==> src/rtl/pipe_trace_monitor_if.sv <==
// Retirement trace input and readout handshake between a pipeline and its trace monitor.
interface pipe_trace_monitor_if;
  logic        wb_valid;
  logic [31:0] wb_pc;
  logic [31:0] wb_instr;
  logic        wb_bubble;
  logic        if_flush;
  logic        rd_ready;
  logic        rd_valid;
  logic [31:0] rd_pc;
  logic [31:0] rd_instr;

  modport master (
    output wb_valid, wb_pc, wb_instr, wb_bubble, if_flush, rd_ready,
    input  rd_valid, rd_pc, rd_instr
  );

  modport slave (
    input  wb_valid, wb_pc, wb_instr, wb_bubble, if_flush, rd_ready,
    output rd_valid, rd_pc, rd_instr
  );
endinterface

==> src/rtl/pipe_trace_monitor.sv <==
// Pipeline trace monitor: captures retired {pc, instr} into a circular buffer,
// optionally stops a fixed number of entries after a PC trigger, drains the
// frozen buffer oldest-first, and keeps saturating pipeline event counters.
module pipe_trace_monitor #(
  parameter int unsigned DEPTH     = 16,
  parameter int unsigned POST_TRIG = 4,
  parameter int unsigned CNT_W     = 32
) (
  input  logic                 clock,
  input  logic                 reset,
  input  logic                 clear,
  input  logic                 enable,
  input  logic                 mode,
  input  logic [31:0]          trig_pc,
  input  logic [3:0]           count_sel,
  output logic [1:0]           state,
  output logic [CNT_W-1:0]     count_out,
  output logic                 overflow,
  pipe_trace_monitor_if.slave  bus
);

  localparam int unsigned AW      = $clog2(DEPTH);
  localparam int unsigned NUM_CNT = 9;
  localparam logic [AW:0]   OCC_FULL  = (AW+1)'(DEPTH);
  localparam logic [AW-1:0] POST_INIT = AW'(POST_TRIG);

  typedef enum logic [1:0] {
    IDLE   = 2'd0,
    ARMED  = 2'd1,
    POST   = 2'd2,
    FROZEN = 2'd3
  } state_t;

  state_t             state_q, state_d;
  logic [AW-1:0]      wr_ptr, rd_ptr, post_cnt;
  logic [AW:0]        occ;
  logic               overflow_q;
  logic               capture, pop, post_load, post_dec;
  logic [NUM_CNT-1:0] inc;
  logic [CNT_W-1:0]   cnt [NUM_CNT];
  logic [31:0]        mem_pc    [DEPTH];
  logic [31:0]        mem_instr [DEPTH];
  logic [6:0]         opcode;

  assign opcode = bus.wb_instr[6:0];

  // Next-state and per-cycle capture/pop decisions
  always_comb begin
    state_d   = state_q;
    capture   = 1'b0;
    pop       = 1'b0;
    post_load = 1'b0;
    post_dec  = 1'b0;
    case (state_q)
      IDLE: begin
        if (enable && occ == '0) state_d = ARMED;
      end
      ARMED: begin
        if (!enable) begin
          state_d = FROZEN;
        end else if (bus.wb_valid) begin
          capture = 1'b1;
          if (mode && bus.wb_pc == trig_pc) begin
            post_load = 1'b1;
            state_d   = (POST_TRIG == 0) ? FROZEN : POST;
          end
        end
      end
      POST: begin
        if (!enable) begin
          state_d = FROZEN;
        end else if (bus.wb_valid) begin
          capture  = 1'b1;
          post_dec = 1'b1;
          if (post_cnt == AW'(1)) state_d = FROZEN;
        end
      end
      FROZEN: begin
        if (occ == '0) state_d = IDLE;
        else           pop     = bus.rd_ready;
      end
      default: state_d = IDLE;
    endcase
  end

  // Counter increment requests, only while capturing
  always_comb begin
    inc = '0;
    if (state_q == ARMED || state_q == POST) begin
      inc[0] = 1'b1;
      inc[1] = bus.wb_valid;
      inc[2] = bus.wb_valid && opcode == 7'b0000011;
      inc[3] = bus.wb_valid && opcode == 7'b0100011;
      inc[4] = bus.wb_valid && opcode == 7'b1100011;
      inc[5] = bus.wb_valid && opcode == 7'b0110011;
      inc[6] = bus.wb_valid && opcode == 7'b0010011;
      inc[7] = bus.wb_bubble;
      inc[8] = bus.if_flush;
    end
  end

  // Control state, pointers, occupancy, overflow and counters
  always_ff @(posedge clock or negedge reset) begin
    if (!reset) begin
      state_q    <= IDLE;
      wr_ptr     <= '0;
      rd_ptr     <= '0;
      occ        <= '0;
      post_cnt   <= '0;
      overflow_q <= 1'b0;
      for (int unsigned i = 0; i < NUM_CNT; i++) cnt[i] <= '0;
    end else if (clear) begin
      state_q    <= IDLE;
      wr_ptr     <= '0;
      rd_ptr     <= '0;
      occ        <= '0;
      post_cnt   <= '0;
      overflow_q <= 1'b0;
      for (int unsigned i = 0; i < NUM_CNT; i++) cnt[i] <= '0;
    end else begin
      state_q <= state_d;
      if (post_load)     post_cnt <= POST_INIT;
      else if (post_dec) post_cnt <= post_cnt - 1'b1;
      // A full buffer drops its oldest entry so occupancy never exceeds DEPTH
      if (capture) begin
        wr_ptr <= wr_ptr + 1'b1;
        if (occ == OCC_FULL) begin
          rd_ptr     <= rd_ptr + 1'b1;
          overflow_q <= 1'b1;
        end else begin
          occ <= occ + 1'b1;
        end
      end else if (pop) begin
        rd_ptr <= rd_ptr + 1'b1;
        occ    <= occ - 1'b1;
      end
      for (int unsigned i = 0; i < NUM_CNT; i++)
        if (inc[i] && cnt[i] != '1) cnt[i] <= cnt[i] + 1'b1;
    end
  end

  // Trace storage, not reset
  always_ff @(posedge clock) begin
    if (capture && !clear) begin
      mem_pc[wr_ptr]    <= bus.wb_pc;
      mem_instr[wr_ptr] <= bus.wb_instr;
    end
  end

  // Counter readout mux; unused selects read zero
  always_comb begin
    count_out = '0;
    if (int'(count_sel) < NUM_CNT) count_out = cnt[count_sel];
  end

  assign bus.rd_valid = (state_q == FROZEN) && (occ != '0);
  assign bus.rd_pc    = mem_pc[rd_ptr];
  assign bus.rd_instr = mem_instr[rd_ptr];
  assign state        = state_q;
  assign overflow     = overflow_q;

endmodule

==> src/flat_wrapper.sv <==
// flat-port wrapper written by rule: the top's interface ports become plain ports
module pipe_trace_monitor_flat 
#(
  parameter int unsigned DEPTH     = 16,
  parameter int unsigned POST_TRIG = 4,
  parameter int unsigned CNT_W     = 32
)
  (clock, reset, clear, enable, mode, trig_pc, count_sel, state, count_out, overflow, bus_wb_valid, bus_wb_pc, bus_wb_instr, bus_wb_bubble, bus_if_flush, bus_rd_ready, bus_rd_valid, bus_rd_pc, bus_rd_instr);
  pipe_trace_monitor_if bus_i ();
  input  logic clock;
  input  logic reset;
  input  logic clear;
  input  logic enable;
  input  logic mode;
  input  logic [31:0] trig_pc;
  input  logic [3:0] count_sel;
  output logic [1:0] state;
  output logic [CNT_W-1:0] count_out;
  output logic overflow;
  input wire logic [$bits(bus_i.wb_valid)-1:0] bus_wb_valid;
  input wire logic [$bits(bus_i.wb_pc)-1:0] bus_wb_pc;
  input wire logic [$bits(bus_i.wb_instr)-1:0] bus_wb_instr;
  input wire logic [$bits(bus_i.wb_bubble)-1:0] bus_wb_bubble;
  input wire logic [$bits(bus_i.if_flush)-1:0] bus_if_flush;
  input wire logic [$bits(bus_i.rd_ready)-1:0] bus_rd_ready;
  output wire logic [$bits(bus_i.rd_valid)-1:0] bus_rd_valid;
  output wire logic [$bits(bus_i.rd_pc)-1:0] bus_rd_pc;
  output wire logic [$bits(bus_i.rd_instr)-1:0] bus_rd_instr;
  assign bus_i.wb_valid = bus_wb_valid;
  assign bus_i.wb_pc = bus_wb_pc;
  assign bus_i.wb_instr = bus_wb_instr;
  assign bus_i.wb_bubble = bus_wb_bubble;
  assign bus_i.if_flush = bus_if_flush;
  assign bus_i.rd_ready = bus_rd_ready;
  assign bus_rd_valid = bus_i.rd_valid;
  assign bus_rd_pc = bus_i.rd_pc;
  assign bus_rd_instr = bus_i.rd_instr;
  pipe_trace_monitor #(.DEPTH(DEPTH), .POST_TRIG(POST_TRIG), .CNT_W(CNT_W)) u_core (.clock(clock), .reset(reset), .clear(clear), .enable(enable), .mode(mode), .trig_pc(trig_pc), .count_sel(count_sel), .state(state), .count_out(count_out), .overflow(overflow), .bus(bus_i));
endmodule
==> config.mk <==
export PLATFORM = ihp-sg13g2
export DESIGN_NAME = pipe_trace_monitor_flat
export DESIGN_NICKNAME = d
export VERILOG_FILES = /design/src/rtl/pipe_trace_monitor_if.sv /design/src/rtl/pipe_trace_monitor.sv /design/src/flat_wrapper.sv
export SDC_FILE = /design/constraint.sdc
export NUM_CORES = 2
export LEC_CHECK = 0
export ABC_AREA = 1
export BUFFER_PORTS_ARGS = -buffer_cell sg13g2_buf_1
export CAP_MARGIN = 20
export CORE_ASPECT_RATIO = 1.5
export CORE_MARGIN = 17
export CORE_UTILIZATION = 36
export DETAILED_ROUTE_END_ITERATION = 8
export SYNTH_ARGS = -nofsm -noshare
export SYNTH_HDL_FRONTEND = slang
export SYNTH_SLANG_ARGS = --single-unit
==> constraint.sdc <==
create_clock -name clock -period 2.9 [get_ports clock]
set_input_delay 0.29 -clock clock [delete_from_list [all_inputs] [get_ports clock]]
set_output_delay 0.29 -clock clock [all_outputs]
set_load 0.05 [all_outputs]
==> ihp-sg13g2_excerpts/config.mk <==
# From ihp-sg13g2/config.mk (excerpt)
# The design's config.mk overrides what is set with ?=.
export DONT_USE_CELLS += \
sg13g2_lgcp_1 \
sg13g2_sighold \
sg13g2_slgcp_1 \
sg13g2_dfrbp_2
export IO_PLACER_V ?= Metal2
export IO_PLACER_H ?= Metal3
export MIN_ROUTING_LAYER    ?= Metal2
export MAX_ROUTING_LAYER    ?= Metal5
==> ihp-sg13g2_excerpts/tech.lef <==
# From ihp-sg13g2/lef/sg13g2_tech.lef (excerpt)
LAYER Metal1
  TYPE ROUTING ;
  DIRECTION HORIZONTAL ;
  PITCH 0.42 ;
  WIDTH 0.16 ;
END Metal1
LAYER Metal2
  TYPE ROUTING ;
  DIRECTION VERTICAL ;
  PITCH 0.48 ;
  WIDTH 0.20 ;
END Metal2
LAYER Metal3
  TYPE ROUTING ;
  DIRECTION HORIZONTAL ;
  PITCH 0.42 ;
  WIDTH 0.20 ;
END Metal3
LAYER Metal4
  TYPE ROUTING ;
  DIRECTION VERTICAL ;
  PITCH 0.48 ;
  WIDTH 0.20 ;
END Metal4
LAYER Metal5
  TYPE ROUTING ;
  DIRECTION HORIZONTAL ;
  PITCH 0.42 ;
  WIDTH 0.20 ;
END Metal5
# From ihp-sg13g2/lef/sg13g2_stdcell.lef (excerpt)
SITE CoreSite
  CLASS CORE ;
  SIZE 0.48 BY 3.78 ;
END CoreSite
==> ihp-sg13g2_excerpts/setRC.tcl <==
# From ihp-sg13g2/setRC.tcl (excerpt)
# kohm/um and pF/um, for estimates until the routed wires are extracted.
set_layer_rc -layer Metal2 -resistance 2.53519E-03 -capacitance 1.69121E-04
set_layer_rc -layer Metal3 -resistance 1.54329E-03 -capacitance 1.82832E-04
set_layer_rc -layer Metal4 -resistance 6.31424E-04 -capacitance 1.66454E-04
set_layer_rc -layer Metal5 -resistance 6.84051E-04 -capacitance 8.57431E-05
set_wire_rc -signal -resistance 2.07259E-03 -capacitance 1.73072E-04
set_wire_rc -clock -resistance 2.48603E-03 -capacitance 1.44812E-04
==> ihp-sg13g2_excerpts/cells.lib <==
/* Parts of the Liberty data used for synthesis and timing (excerpt, values as in the source).
   Cells: for some kinds of gate, the type with the most instances after synthesis. It also covers
   part of the worst setup path after layout. Some of that path's arcs have their delay table, with
   only the index points near the path's slews and loads. Other cells, attributes and tables are
   omitted. */
/* ihp-sg13g2/lib/sg13g2_stdcell_typ_1p20V_25C.lib */
library (sg13g2_stdcell_typ_1p20V_25C) {
  delay_model : table_lookup;
  capacitive_load_unit (1,pf);
  leakage_power_unit : "1pW";
  time_unit : "1ns";
  voltage_unit : "1V";
  input_threshold_pct_fall : 50;
  input_threshold_pct_rise : 50;
  nom_temperature : 25;
  nom_voltage : 1.2;
  output_threshold_pct_fall : 50;
  output_threshold_pct_rise : 50;
  slew_lower_threshold_pct_fall : 20;
  slew_lower_threshold_pct_rise : 20;
  slew_upper_threshold_pct_fall : 80;
  slew_upper_threshold_pct_rise : 80;
  operating_conditions (sg13g2_stdcell_typ_1p20V_25C) {
    process : 1;
    temperature : 25;
    voltage : 1.2;
  }
  lu_table_template (TIMING_DELAY_7x7ds1) {
    variable_1 : input_net_transition;
    variable_2 : total_output_net_capacitance;
  }
  cell (sg13g2_buf_8) {
    area : 23.5872;
    pin (X) {
      direction : "output";
      function : "A";
      max_capacitance : 2.4;
      timing () {
        related_pin : "A";
        timing_sense : positive_unate;
        timing_type : combinational;
        cell_fall (TIMING_DELAY_7x7ds1) {
          index_1 ("0.0966, 0.174");
          index_2 ("0.001, 0.1872");
          values ( \
            "0.100198, 0.166951", \
            "0.124937, 0.193854" \
          );
        }
      }
    }
    pin (A) {
      direction : "input";
      capacitance : 0.00856578;
      rise_capacitance : 0.00870885;
      fall_capacitance : 0.00842272;
    }
  }
  cell (sg13g2_dfrbpq_1) {
    area : 48.9888;
    cell_leakage_power : 510.516;
    pin (Q) {
      direction : "output";
      function : "IQ";
      max_capacitance : 0.3;
      timing () {
        related_pin : "CLK";
        timing_sense : non_unate;
        timing_type : rising_edge;
        cell_rise (TIMING_DELAY_7x7ds1) {
          index_1 ("0.0186, 0.0966");
          index_2 ("0.001, 0.0234");
          values ( \
            "0.156312, 0.221556", \
            "0.193883, 0.259702" \
          );
        }
      }
    }
    pin (CLK) {
      direction : "input";
      capacitance : 0.00276968;
      rise_capacitance : 0.00296935;
      fall_capacitance : 0.00253673;
    }
    pin (D) {
      direction : "input";
      capacitance : 0.00141962;
      rise_capacitance : 0.00140953;
      fall_capacitance : 0.00142972;
    }
    pin (RESET_B) {
      direction : "input";
      capacitance : 0.00508666;
      rise_capacitance : 0.00509659;
      fall_capacitance : 0.00507838;
    }
    ff (IQ,IQN) {
      clear : "RESET_B'";
      clocked_on : "CLK";
      next_state : "D";
    }
  }
  cell (sg13g2_nand2_1) {
    area : 7.2576;
    cell_leakage_power : 81.2456;
    pin (Y) {
      direction : "output";
      function : "!(A*B)";
      max_capacitance : 0.3;
    }
    pin (A) {
      direction : "input";
      capacitance : 0.00288593;
      rise_capacitance : 0.00292764;
      fall_capacitance : 0.00284422;
    }
    pin (B) {
      direction : "input";
      capacitance : 0.00297812;
      rise_capacitance : 0.00309603;
      fall_capacitance : 0.0028602;
    }
  }
  cell (sg13g2_nand2_2) {
    area : 10.8864;
    pin (Y) {
      direction : "output";
      function : "!(A*B)";
      max_capacitance : 0.6;
      timing () {
        related_pin : "A";
        timing_sense : negative_unate;
        timing_type : combinational;
        cell_fall (TIMING_DELAY_7x7ds1) {
          index_1 ("0.0186, 0.0966, 0.174");
          index_2 ("0.001, 0.0468, 0.078");
          values ( \
            "0.027759, 0.128487, 0.194985", \
            "0.0486642, 0.169885, 0.237191", \
            "0.0604594, 0.205843, 0.277278" \
          );
        }
      }
    }
    pin (A) {
      direction : "input";
      capacitance : 0.00559162;
      rise_capacitance : 0.00568422;
      fall_capacitance : 0.00549903;
    }
    pin (B) {
      direction : "input";
      capacitance : 0.00571313;
      rise_capacitance : 0.00595231;
      fall_capacitance : 0.00547395;
    }
  }
  cell (sg13g2_nand4_1) {
    area : 10.8864;
    pin (Y) {
      direction : "output";
      function : "!(A*B*C*D)";
      max_capacitance : 0.3;
      timing () {
        related_pin : "C";
        timing_sense : negative_unate;
        timing_type : combinational;
        cell_fall (TIMING_DELAY_7x7ds1) {
          index_1 ("0.0966, 0.174, 0.3294, 0.6408");
          index_2 ("0.001, 0.0234, 0.039");
          values ( \
            "0.10484, 0.287102, 0.410026", \
            "0.122763, 0.31317, 0.436788", \
            "0.149237, 0.359991, 0.487556", \
            "0.184844, 0.43981, 0.57861" \
          );
        }
      }
    }
    pin (A) {
      direction : "input";
      capacitance : 0.00287103;
      rise_capacitance : 0.00290247;
      fall_capacitance : 0.00283958;
    }
    pin (B) {
      direction : "input";
      capacitance : 0.00301034;
      rise_capacitance : 0.00310698;
      fall_capacitance : 0.00291369;
    }
    pin (C) {
      direction : "input";
      capacitance : 0.00302907;
      rise_capacitance : 0.00313842;
      fall_capacitance : 0.00291972;
    }
    pin (D) {
      direction : "input";
      capacitance : 0.00299934;
      rise_capacitance : 0.00312127;
      fall_capacitance : 0.00287742;
    }
  }
  cell (sg13g2_nor2_1) {
    area : 7.2576;
    cell_leakage_power : 82.9235;
    pin (Y) {
      direction : "output";
      function : "!(A+B)";
      max_capacitance : 0.3;
    }
    pin (A) {
      direction : "input";
      capacitance : 0.00304068;
      rise_capacitance : 0.00301218;
      fall_capacitance : 0.00306918;
    }
    pin (B) {
      direction : "input";
      capacitance : 0.00291906;
      rise_capacitance : 0.00299277;
      fall_capacitance : 0.00284534;
    }
  }
  cell (sg13g2_nor2_2) {
    area : 10.8864;
    pin (Y) {
      direction : "output";
      function : "!(A+B)";
      max_capacitance : 0.3;
      timing () {
        related_pin : "B";
        timing_sense : negative_unate;
        timing_type : combinational;
        cell_rise (TIMING_DELAY_7x7ds1) {
          index_1 ("0.0186, 0.0966, 0.174");
          index_2 ("0.001, 0.0234");
          values ( \
            "0.0310609, 0.0993172", \
            "0.0515849, 0.133242", \
            "0.062146, 0.161613" \
          );
        }
      }
    }
    pin (A) {
      direction : "input";
      capacitance : 0.00580332;
      rise_capacitance : 0.0057576;
      fall_capacitance : 0.00584904;
    }
    pin (B) {
      direction : "input";
      capacitance : 0.00560432;
      rise_capacitance : 0.00575112;
      fall_capacitance : 0.00545751;
    }
  }
  cell (sg13g2_o21ai_1) {
    area : 9.072;
    cell_leakage_power : 126.64;
    pin (Y) {
      direction : "output";
      function : "!((A1+A2)*B1)";
      max_capacitance : 0.3;
      timing () {
        related_pin : "A2";
        timing_sense : negative_unate;
        timing_type : combinational;
        cell_rise (TIMING_DELAY_7x7ds1) {
          index_1 ("0.0966, 0.174");
          index_2 ("0.001, 0.0234, 0.039");
          values ( \
            "0.0878974, 0.251992, 0.359716", \
            "0.108542, 0.286795, 0.394957" \
          );
        }
      }
    }
    pin (A1) {
      direction : "input";
      capacitance : 0.00337155;
      rise_capacitance : 0.00346418;
      fall_capacitance : 0.00327892;
    }
    pin (A2) {
      direction : "input";
      capacitance : 0.0033406;
      rise_capacitance : 0.00352754;
      fall_capacitance : 0.00315366;
    }
    pin (B1) {
      direction : "input";
      capacitance : 0.00320963;
      rise_capacitance : 0.00329962;
      fall_capacitance : 0.00311964;
    }
  }
}
Word level (Yosys, flattened, before mapping)
Memory sizes are Yosys's and may differ from the RTL's.
Index checks and enable logic that the tools add are counted.
{"block": "op_classes", "magnitude_cmp": 2, "bitwise_logic": 1, "add_sub_neg": 14, "n_reduce_logical": 41, "eq_ne": 28, "n_mux": 53}
{"cell": "2-to-1 mux 32 bit", "n": 12}
{"cell": "adder 32 x 1 -> 32 bit (second input constant)", "n": 9}
{"cell": "2-to-1 mux 288 bit", "n": 1}
{"cell": "!= test 32 bit (second input constant)", "n": 9}
{"cell": "binary-select mux 32 bit (select 4 bit)", "n": 1}
{"cell": "2-to-1 mux 4 bit", "n": 9}
{"cell": "equality test 32 bit", "n": 1}
{"cell": "nonzero test 2 bit", "n": 11}
{"cell": "2-to-1 mux 5 bit", "n": 4}
{"cell": "logical AND 1 bit", "n": 18}
{"cell": "2-to-1 mux 2 bit", "n": 9}
{"cell": "2-to-1 mux 1 bit", "n": 15}
{"cell": "equality test 7 x 6 -> 1 bit (second input constant)", "n": 2}
{"cell": "2-to-1 mux 9 bit", "n": 1}
{"cell": "adder 4 x 1 -> 4 bit (second input constant)", "n": 2}
{"cell": "!= test 4 x 3 -> 1 bit (second input constant)", "n": 2}
{"cell": "!= test 4 bit (second input constant)", "n": 2}
{"cell": "case mux 2 bit (4 select lines)", "n": 1}
{"cell": "equality test 7 x 2 -> 1 bit (second input constant)", "n": 1}
{"cell": "equality test 7 x 5 -> 1 bit (second input constant)", "n": 1}
{"cell": "equality test 7 bit (second input constant)", "n": 1}
{"cell": "!= test 3 x 2 -> 1 bit (second input constant)", "n": 2}
{"cell": "!= test 3 bit (second input constant)", "n": 2}
{"cell": "AND reduction 2 bit", "n": 3}
{"cell": "other kinds (18)", "n": 20}
{"block": "word_totals", "input_bits": 109, "n_memories": 2, "ram_bits": 1024, "output_inout_bits": 100, "reg_bits": 308, "wordCells": 156}
{"memory": "u_core.mem_instr", "words": 16, "word_bits": 32, "read_ports": 1, "rd_ports_with_merged_regs": 0, "write_ports": 1, "line_no": "pipe_trace_monitor.sv:42", "rtl": "logic [31:0] mem_instr [DEPTH];"}
{"memory": "u_core.mem_pc", "words": 16, "word_bits": 32, "read_ports": 1, "rd_ports_with_merged_regs": 0, "write_ports": 1, "line_no": "pipe_trace_monitor.sv:41", "rtl": "logic [31:0] mem_pc [DEPTH];"}

Longest topological paths before layout
{"block": "logic_depth", "ltp_word": 8, "depth_mapped": 26, "depth_no_buf": 25}

Least setup slack after synthesis
No wires, ideal clock.
{"block": "synth_path", "path_kind": "register -> register", "start": "register u_core.cnt[129] in the netlist's numbering", "end": "register u_core.cnt[141] in the netlist's numbering", "path_stages_with_launch": 23, "period_less_slack_ns": 2.251, "path_slack_ns": 0.649, "arrival_time_ns": 2.124, "n_path_buf": 4, "required_ns": 2.773, "setup_time_ns": 0.127, "cell_sequence": "dfrbpq_1 > nand3_1 > nor2_2 > nand4_1 > nor2_2 > nand3_1 > nor3_2 > nand3_1 > nor3_2 > nand3_1 > nor3_2 > nand3_1 > buf_4 > nor3_2 > nand3b_1 > buf_4 > nand2_2 > buf_16 > nand2_2 > inv_4 > buf_16 > nand2_2 > o21ai_1"}
{"block": "synth_between", "elab_chain_cells": 3, "word_cells_on_any_way": 6, "cone_classes": "add/sub: 1; eq/ne: 1; mux: 2; reduce/logical: 2"}
{"item": "from (decl)", "line_no": "pipe_trace_monitor.sv:40", "rtl": "logic [CNT_W-1:0] cnt [NUM_CNT];"}
{"item": "adder 32 x 1 -> 32 bit / != test 32 bit (equally long branches)", "line_no": "pipe_trace_monitor.sv:138", "rtl": "if (inc[i] && cnt[i] != '1) cnt[i] <= cnt[i] + 1'b1;"}
{"item": "2-to-1 mux 32 bit / logical AND 1 bit (equally long branches)", "line_no": "pipe_trace_monitor.sv:138"}
{"item": "2-to-1 mux 288 bit / nonzero test 2 bit (equally long branches)"}
Several ways; a longest one is shown, not always the timed one. The select of a mux whose other input is x is not followed.
A chain may end at the register's enable or synchronous reset.

Worst setup path in the final report
{"block": "layout_path", "start": "register u_core.cnt[160] in the netlist's numbering", "end": "register u_core.cnt[162] in the netlist's numbering"}
The elaborated chain is that of the path after synthesis.

The excerpt's cells in the synthesized netlist
{"cell": "o21ai_1", "n": 1560, "area_um2": 14152.3}
{"cell": "dfrbpq_1", "n": 1332, "area_um2": 65253.1}
{"cell": "nand2_1", "n": 1306, "area_um2": 9478.4}
{"cell": "nor2_1", "n": 956, "area_um2": 6938.3}
{"cell": "nand4_1", "n": 48, "area_um2": 522.5}
{"cell": "nand2_2", "n": 39, "area_um2": 424.6}
{"cell": "nor2_2", "n": 26, "area_um2": 283.0}
{"cell": "buf_8", "n": 12, "area_um2": 283.0}
{"cell": "other types (28)", "n": 2470, "area_um2": 21170.8}
{"cell": "all cells", "n": 7749, "area_um2": 118506.1}

Worst setup path after layout, arc by arc
With extracted wires. A load is pins plus wire; the timer also models wire resistance, so a delay can differ from the table's value at that load.
{"block": "layout_launch", "path_kind": "register -> register", "launch_clk_at_ns": 0.4361}
{"cell": "dfrbpq_1", "pins": "CLK -> Q", "edges": "rise -> rise", "wire_delay_in_ns": 0.0000, "in_slew_ns": 0.0243, "load_pF": 0.0121, "arc_delay_ns": 0.1915}
{"cell": "nand3_1", "pins": "C -> Y", "edges": "rise -> fall", "wire_delay_in_ns": 0.0001, "in_slew_ns": 0.0582, "load_pF": 0.0140, "arc_delay_ns": 0.1500}
{"cell": "nor2_2", "pins": "B -> Y", "edges": "fall -> rise", "wire_delay_in_ns": 0.0001, "in_slew_ns": 0.1357, "load_pF": 0.0110, "arc_delay_ns": 0.0975}
{"cell": "nand2_2", "pins": "A -> Y", "edges": "rise -> fall", "wire_delay_in_ns": 0.0001, "in_slew_ns": 0.0792, "load_pF": 0.0160, "arc_delay_ns": 0.0821}
{"cell": "nor2_2", "pins": "B -> Y", "edges": "fall -> rise", "wire_delay_in_ns": 0.0002, "in_slew_ns": 0.0663, "load_pF": 0.0104, "arc_delay_ns": 0.0757}
{"cell": "nand2_2", "pins": "A -> Y", "edges": "rise -> fall", "wire_delay_in_ns": 0.0001, "in_slew_ns": 0.0656, "load_pF": 0.0200, "arc_delay_ns": 0.0870}
{"cell": "nor2_2", "pins": "B -> Y", "edges": "fall -> rise", "wire_delay_in_ns": 0.0004, "in_slew_ns": 0.0754, "load_pF": 0.0215, "arc_delay_ns": 0.1171}
{"cell": "nand3_1", "pins": "B -> Y", "edges": "rise -> fall", "wire_delay_in_ns": 0.0007, "in_slew_ns": 0.1103, "load_pF": 0.0137, "arc_delay_ns": 0.1654}
{"cell": "nor3_2", "pins": "C -> Y", "edges": "fall -> rise", "wire_delay_in_ns": 0.0001, "in_slew_ns": 0.1382, "load_pF": 0.0121, "arc_delay_ns": 0.1310}
{"cell": "nand3_1", "pins": "A -> Y", "edges": "rise -> fall", "wire_delay_in_ns": 0.0001, "in_slew_ns": 0.1223, "load_pF": 0.0099, "arc_delay_ns": 0.1360}
{"cell": "nor4_2", "pins": "D -> Y", "edges": "fall -> rise", "wire_delay_in_ns": 0.0001, "in_slew_ns": 0.1147, "load_pF": 0.0170, "arc_delay_ns": 0.1888}
{"cell": "nand4_1", "pins": "C -> Y", "edges": "rise -> fall", "wire_delay_in_ns": 0.0001, "in_slew_ns": 0.2011, "load_pF": 0.0120, "arc_delay_ns": 0.2230}
{"cell": "nor3_2", "pins": "C -> Y", "edges": "fall -> rise", "wire_delay_in_ns": 0.0001, "in_slew_ns": 0.1724, "load_pF": 0.0155, "arc_delay_ns": 0.1562}
{"cell": "nand3_1", "pins": "A -> Y", "edges": "rise -> fall", "wire_delay_in_ns": 0.0001, "in_slew_ns": 0.1454, "load_pF": 0.0039, "arc_delay_ns": 0.1000}
{"cell": "nand2_1", "pins": "A -> Y", "edges": "fall -> rise", "wire_delay_in_ns": 0.0000, "in_slew_ns": 0.0760, "load_pF": 0.0387, "arc_delay_ns": 0.1615}
{"cell": "nand2_2", "pins": "A -> Y", "edges": "rise -> fall", "wire_delay_in_ns": 0.0002, "in_slew_ns": 0.1689, "load_pF": 0.0303, "arc_delay_ns": 0.1514}
{"cell": "buf_8", "pins": "A -> X", "edges": "fall -> fall", "wire_delay_in_ns": 0.0005, "in_slew_ns": 0.1253, "load_pF": 0.0400, "arc_delay_ns": 0.1230}
{"cell": "buf_1", "pins": "A -> X", "edges": "fall -> fall", "wire_delay_in_ns": 0.0018, "in_slew_ns": 0.0332, "load_pF": 0.0336, "arc_delay_ns": 0.1370}
{"cell": "o21ai_1", "pins": "A2 -> Y", "edges": "fall -> rise", "wire_delay_in_ns": 0.0001, "in_slew_ns": 0.1094, "load_pF": 0.0038, "arc_delay_ns": 0.1121}
{"block": "layout_capture", "arrival_time_ns": 3.0273, "required_ns": 3.2028, "path_slack_ns": 0.1754}

==> key figures <==
Synth
  • Register bit total from synthesis: roughly 1300
  • Distinct cells, synth: 36
  • Avg Synthesized Cell Area: between 15 and 20 um2
  • Ys Warns: 1
  • Seq/Total Area, Yosys: 55.06%
  • Top FF cell, synth: dfrbpq_1
  • Syn Inst Count: just under 8000
  • Synthesized area: between 100000 and 150000 um2

STA
  • Pins over their fanout limit: 1
  • Fin crit share: between 90 and 100%
  • Final Max Tran Viols: 0
  • Fmax: between 300 and 400 MHz
  • Final hold vios: 0
  • Final setup viols: 0
  • Slew HR: between 70% and 80%
  • Setup TNS: 0 ns
  • Tmin final: ~2.7 ns
  • Least-Margin Pin Slew: approximately 0.58 ns
  • Fin Clk Skew: ~0.034 ns
  • Min Hold Slack: roughly 0.15 ns

Hold path
  • Hold Path Class: in -> reg
  • Hold-critical path depth: 4
  • Min-delay src: bus_if_flush

Die
  • # Taps: 0
  • Row cnt: between 150 and 200
  • Vert. Die Dim: ~740 um
  • Num ports: 209
  • Full die area: 370200 um2
  • Die X: roughly 500 um
  • Core area: about 330000 um2
  • Starting Density: around 36%

Final layout
  • FF+latch area: about 65000 um2
  • Filler Cell Count: around 20000
  • Most common cell after layout, fill and taps aside: o21ai_1
  • P&R area growth vs syn: 20.00%
  • Commonest non-fill, non-tap cells in the layout: o21ai_1 (1560), dfrbpq_1 (1331), nand2_1 (1304)
  • Multi-input logic area: ~45000 um2
  • Final #Nets: just under 10000
  • Share of post-route cells with drive strength above 1: under 10%

Power
  • Internal power: 39.91 mW
  • Clock network power share: between 30% and 40%
  • Logic pwr share: 14.7%
  • Switching part of the total: 21.57%
  • Leak Pwr: approximately 12000 nW
  • Reg power frac: between 50 and 60%
  • P_sw: about 11 mW
  • Power per cell area: roughly 360 nW/um2
  • Max IR drop VDD: ~22 mV

GRT
  • Remaining Overflow, GRT: 0
  • First-pass GRT wire length: roughly 430000 um
  • Vias in the first global route: just under 60000
  • Initial antenna violation count: 2
  • Total GRT Usage: 9.811%
  • Largest net degree at the start of global routing: 17

Critical path
  • CP required: ~3.2 ns
  • WP buf/inv: 2
  • Slowest cell delay on critical path: 0.22 ns
  • Arrival @ worst endpoint: about 3.0 ns
  • CP startpoint kind: flop
  • Critical path class: reg -> reg
  • Crit path from: u_core.cnt[160]
  • Worst R2R Path Depth: 18
  • Cell family with most CP delay: simple AND/OR/NAND/NOR gates
  • Reg2reg start: u_core.cnt[160]
  • WP depth: 18
  • Critical Path Fanout Max: 8
  • FF-to-FF setup slack: ~0.18 ns
  • Worst-path cell chain: nand3_1 -> nor2_2 -> nand2_2 -> nor2_2 -> nand2_2 -> nor2_2 -> nand3_1 -> nor3_2 -> nand3_1 -> nor4_2 -> nand4_1 -> nor3_2 -> nand3_1 -> nand2_1 -> nand2_2 -> buf_8 -> buf_1 -> o21ai_1
  • Crit path top cell by count: nand3_1
  • Setup crit end kind: flop
  • CP max stage cell: nand4_1

Route
  • 1st-iter DRT viols: 4246
  • DR vias: between 50000 and 60000
  • Pre-Repair DR Iteration Count: 5
  • Total wire length: between 200000 and 300000 um
  • Routed Antenna Nets: 0
  • DRC Markers: 0
  • WL/cell: 30.12 um
  • Via-to-Cell Ratio: slightly above 6

Clocking
  • H-Tree Depth: 5
  • Clock sinks: about 1300
  • Worst-skew pair later-pin latency: between 0.4 and 0.5 ns
  • Clock Root Buffer: buf_16
  • CTS tree: built
  • Clock transition at path regs: 0.02 ns
  • Cts bufs inserted: ~220
  • Largest buffer count on any clock path: 4

Placement
  • Port-buffer cells: between 200 and 250
  • GP Congestion: approximately 0.5
  • HPWL after DPL: 225200 um

Run
  • Max_cap viols: 0

Outcome
  • Failing checks: max-fanout violations
  • Status: complete, but fails checks
-- state kept, by name, indices dropped and copies added (netlist names) --
signal / count
u_core.mem_instr: 512
u_core.mem_pc: 512
u_core.cnt: 288
u_core.occ: 5
u_core.post_cnt: 4
u_core.rd_ptr: 4
u_core.wr_ptr: 4
u_core.state: 2
u_core.overflow: 1
-- layout make-up --
cell class,instances,area share [%]
tie cells,1024,5.226
clock inverters,1,0.003828
inverters,426,1.660
flip-flops and latches,1332,45.89
multi-input cells,5300,31.96
repair buffers,1313,8.130
diodes,1,0.003828
clock buffers,224,7.129
-- power by group through the flow --
| stage | Clock (mW) | Sequential [mW] | Combinational, mW |
|---|---|---|---|
| final | 17.0 | 26.4 | 7.50 |
| after global routing | 17.8 | 26.4 | 8.21 |
| after CTS | 17.1 | 26.4 | 7.47 |
| after detailed placement | 0 | 26.6 | 7.40 |
| after global placement | 0 | 26.5 | 7.35 |
| after floorplan | 0 | 26.5 | 4.14 |
-- routing by layer --
metal,wire [um],vias up,global-route usage (%)
Metal1,-,29624,-
Metal2,148100,28113,24.20
Metal3,123000,2065,15.13
Metal4,18500,32,0.7536
Metal5,233,-,0
-- tightest hold or removal path: cells and delay by family --
family	cells	cell delay [ns]
AND/OR/NAND/NOR	2	0.14
buffers and inverters	1	0.06
AO/OA/AOI/OAI	1	0.06
-- per-stage QoR --
step           area [um2]  util, %  worst slack, ns  total power, mW  instances
5_1_grt            142200    43.45         -0.03450            52.41       9620
3_5_place_dp       131100    40.05           0.1292            33.97       9334
2_1_floorplan      125900        -           0.6488            30.60       8772
4_1_cts            141700    43.29         0.004906            50.94       9584
6_report           142200    43.45           0.1754            50.91       9621
3_3_place_gp       131100    40.05           0.1765            33.89       9333
-- cell usage after synthesis, types with 6 or more instances --
library cell  number  area (um2)
buf_1            635        4609
xor2_1             9       130.6
buf_8             12       283.0
nand4_1           48       522.5
nor2b_1           56       508.0
nand3b_1          12       152.4
buf_2             14       127.0
nor2b_2            6       76.20
nor4_1           221        2406
and2_1            20       181.4
a221oi_1          22       319.3
nor2_1           956        6938
inv_1            418        2275
nor3_2            20       326.6
nand2b_1         101       916.3
xnor2_1           19       275.8
a22oi_1           39       423.1
nand2_1         1306        9478
nor2_2            26       283.0
nand2_2           39       424.6
nor3_1           255        2313
a21oi_1          327        2967
a21o_1            16       203.2
buf_4             25       362.9
dfrbpq_1        1332       65250
nand3_1          208        1887
o21ai_1         1560       14150
and3_1            29       368.3
-- timing repair --
| item | CTS | global route |
|---|---|---|
| pin swaps | 0 | 14 |
| resized for setup | 12 | 61 |
| endpoints found under the hold margin | 46 | 15 |
| setup buffers | 0 | 30 |
| setup endpoints to repair | 30 | 145 |
| hold buffers | 25 | 6 |
-- cell families after synthesis --
kind of cell | synth area share, %
xor+xnor | 0.3430
flops | 55.06
other cells | 0.006124
buf+inv | 6.682
compound gates | 15.24
simple gates | 22.66
-- final timing paths --
kind / end
worst max-delay path: u_core.cnt[162]
worst max register to register: u_core.cnt[162]
worst min-delay path: u_core.cnt[31]
min in group asynchronous: u_core.cnt[38]
worst min register to register: u_core.mem_instr[13][12]
max in group asynchronous: u_core.cnt[145]
(Power assumes the default switching activity.)
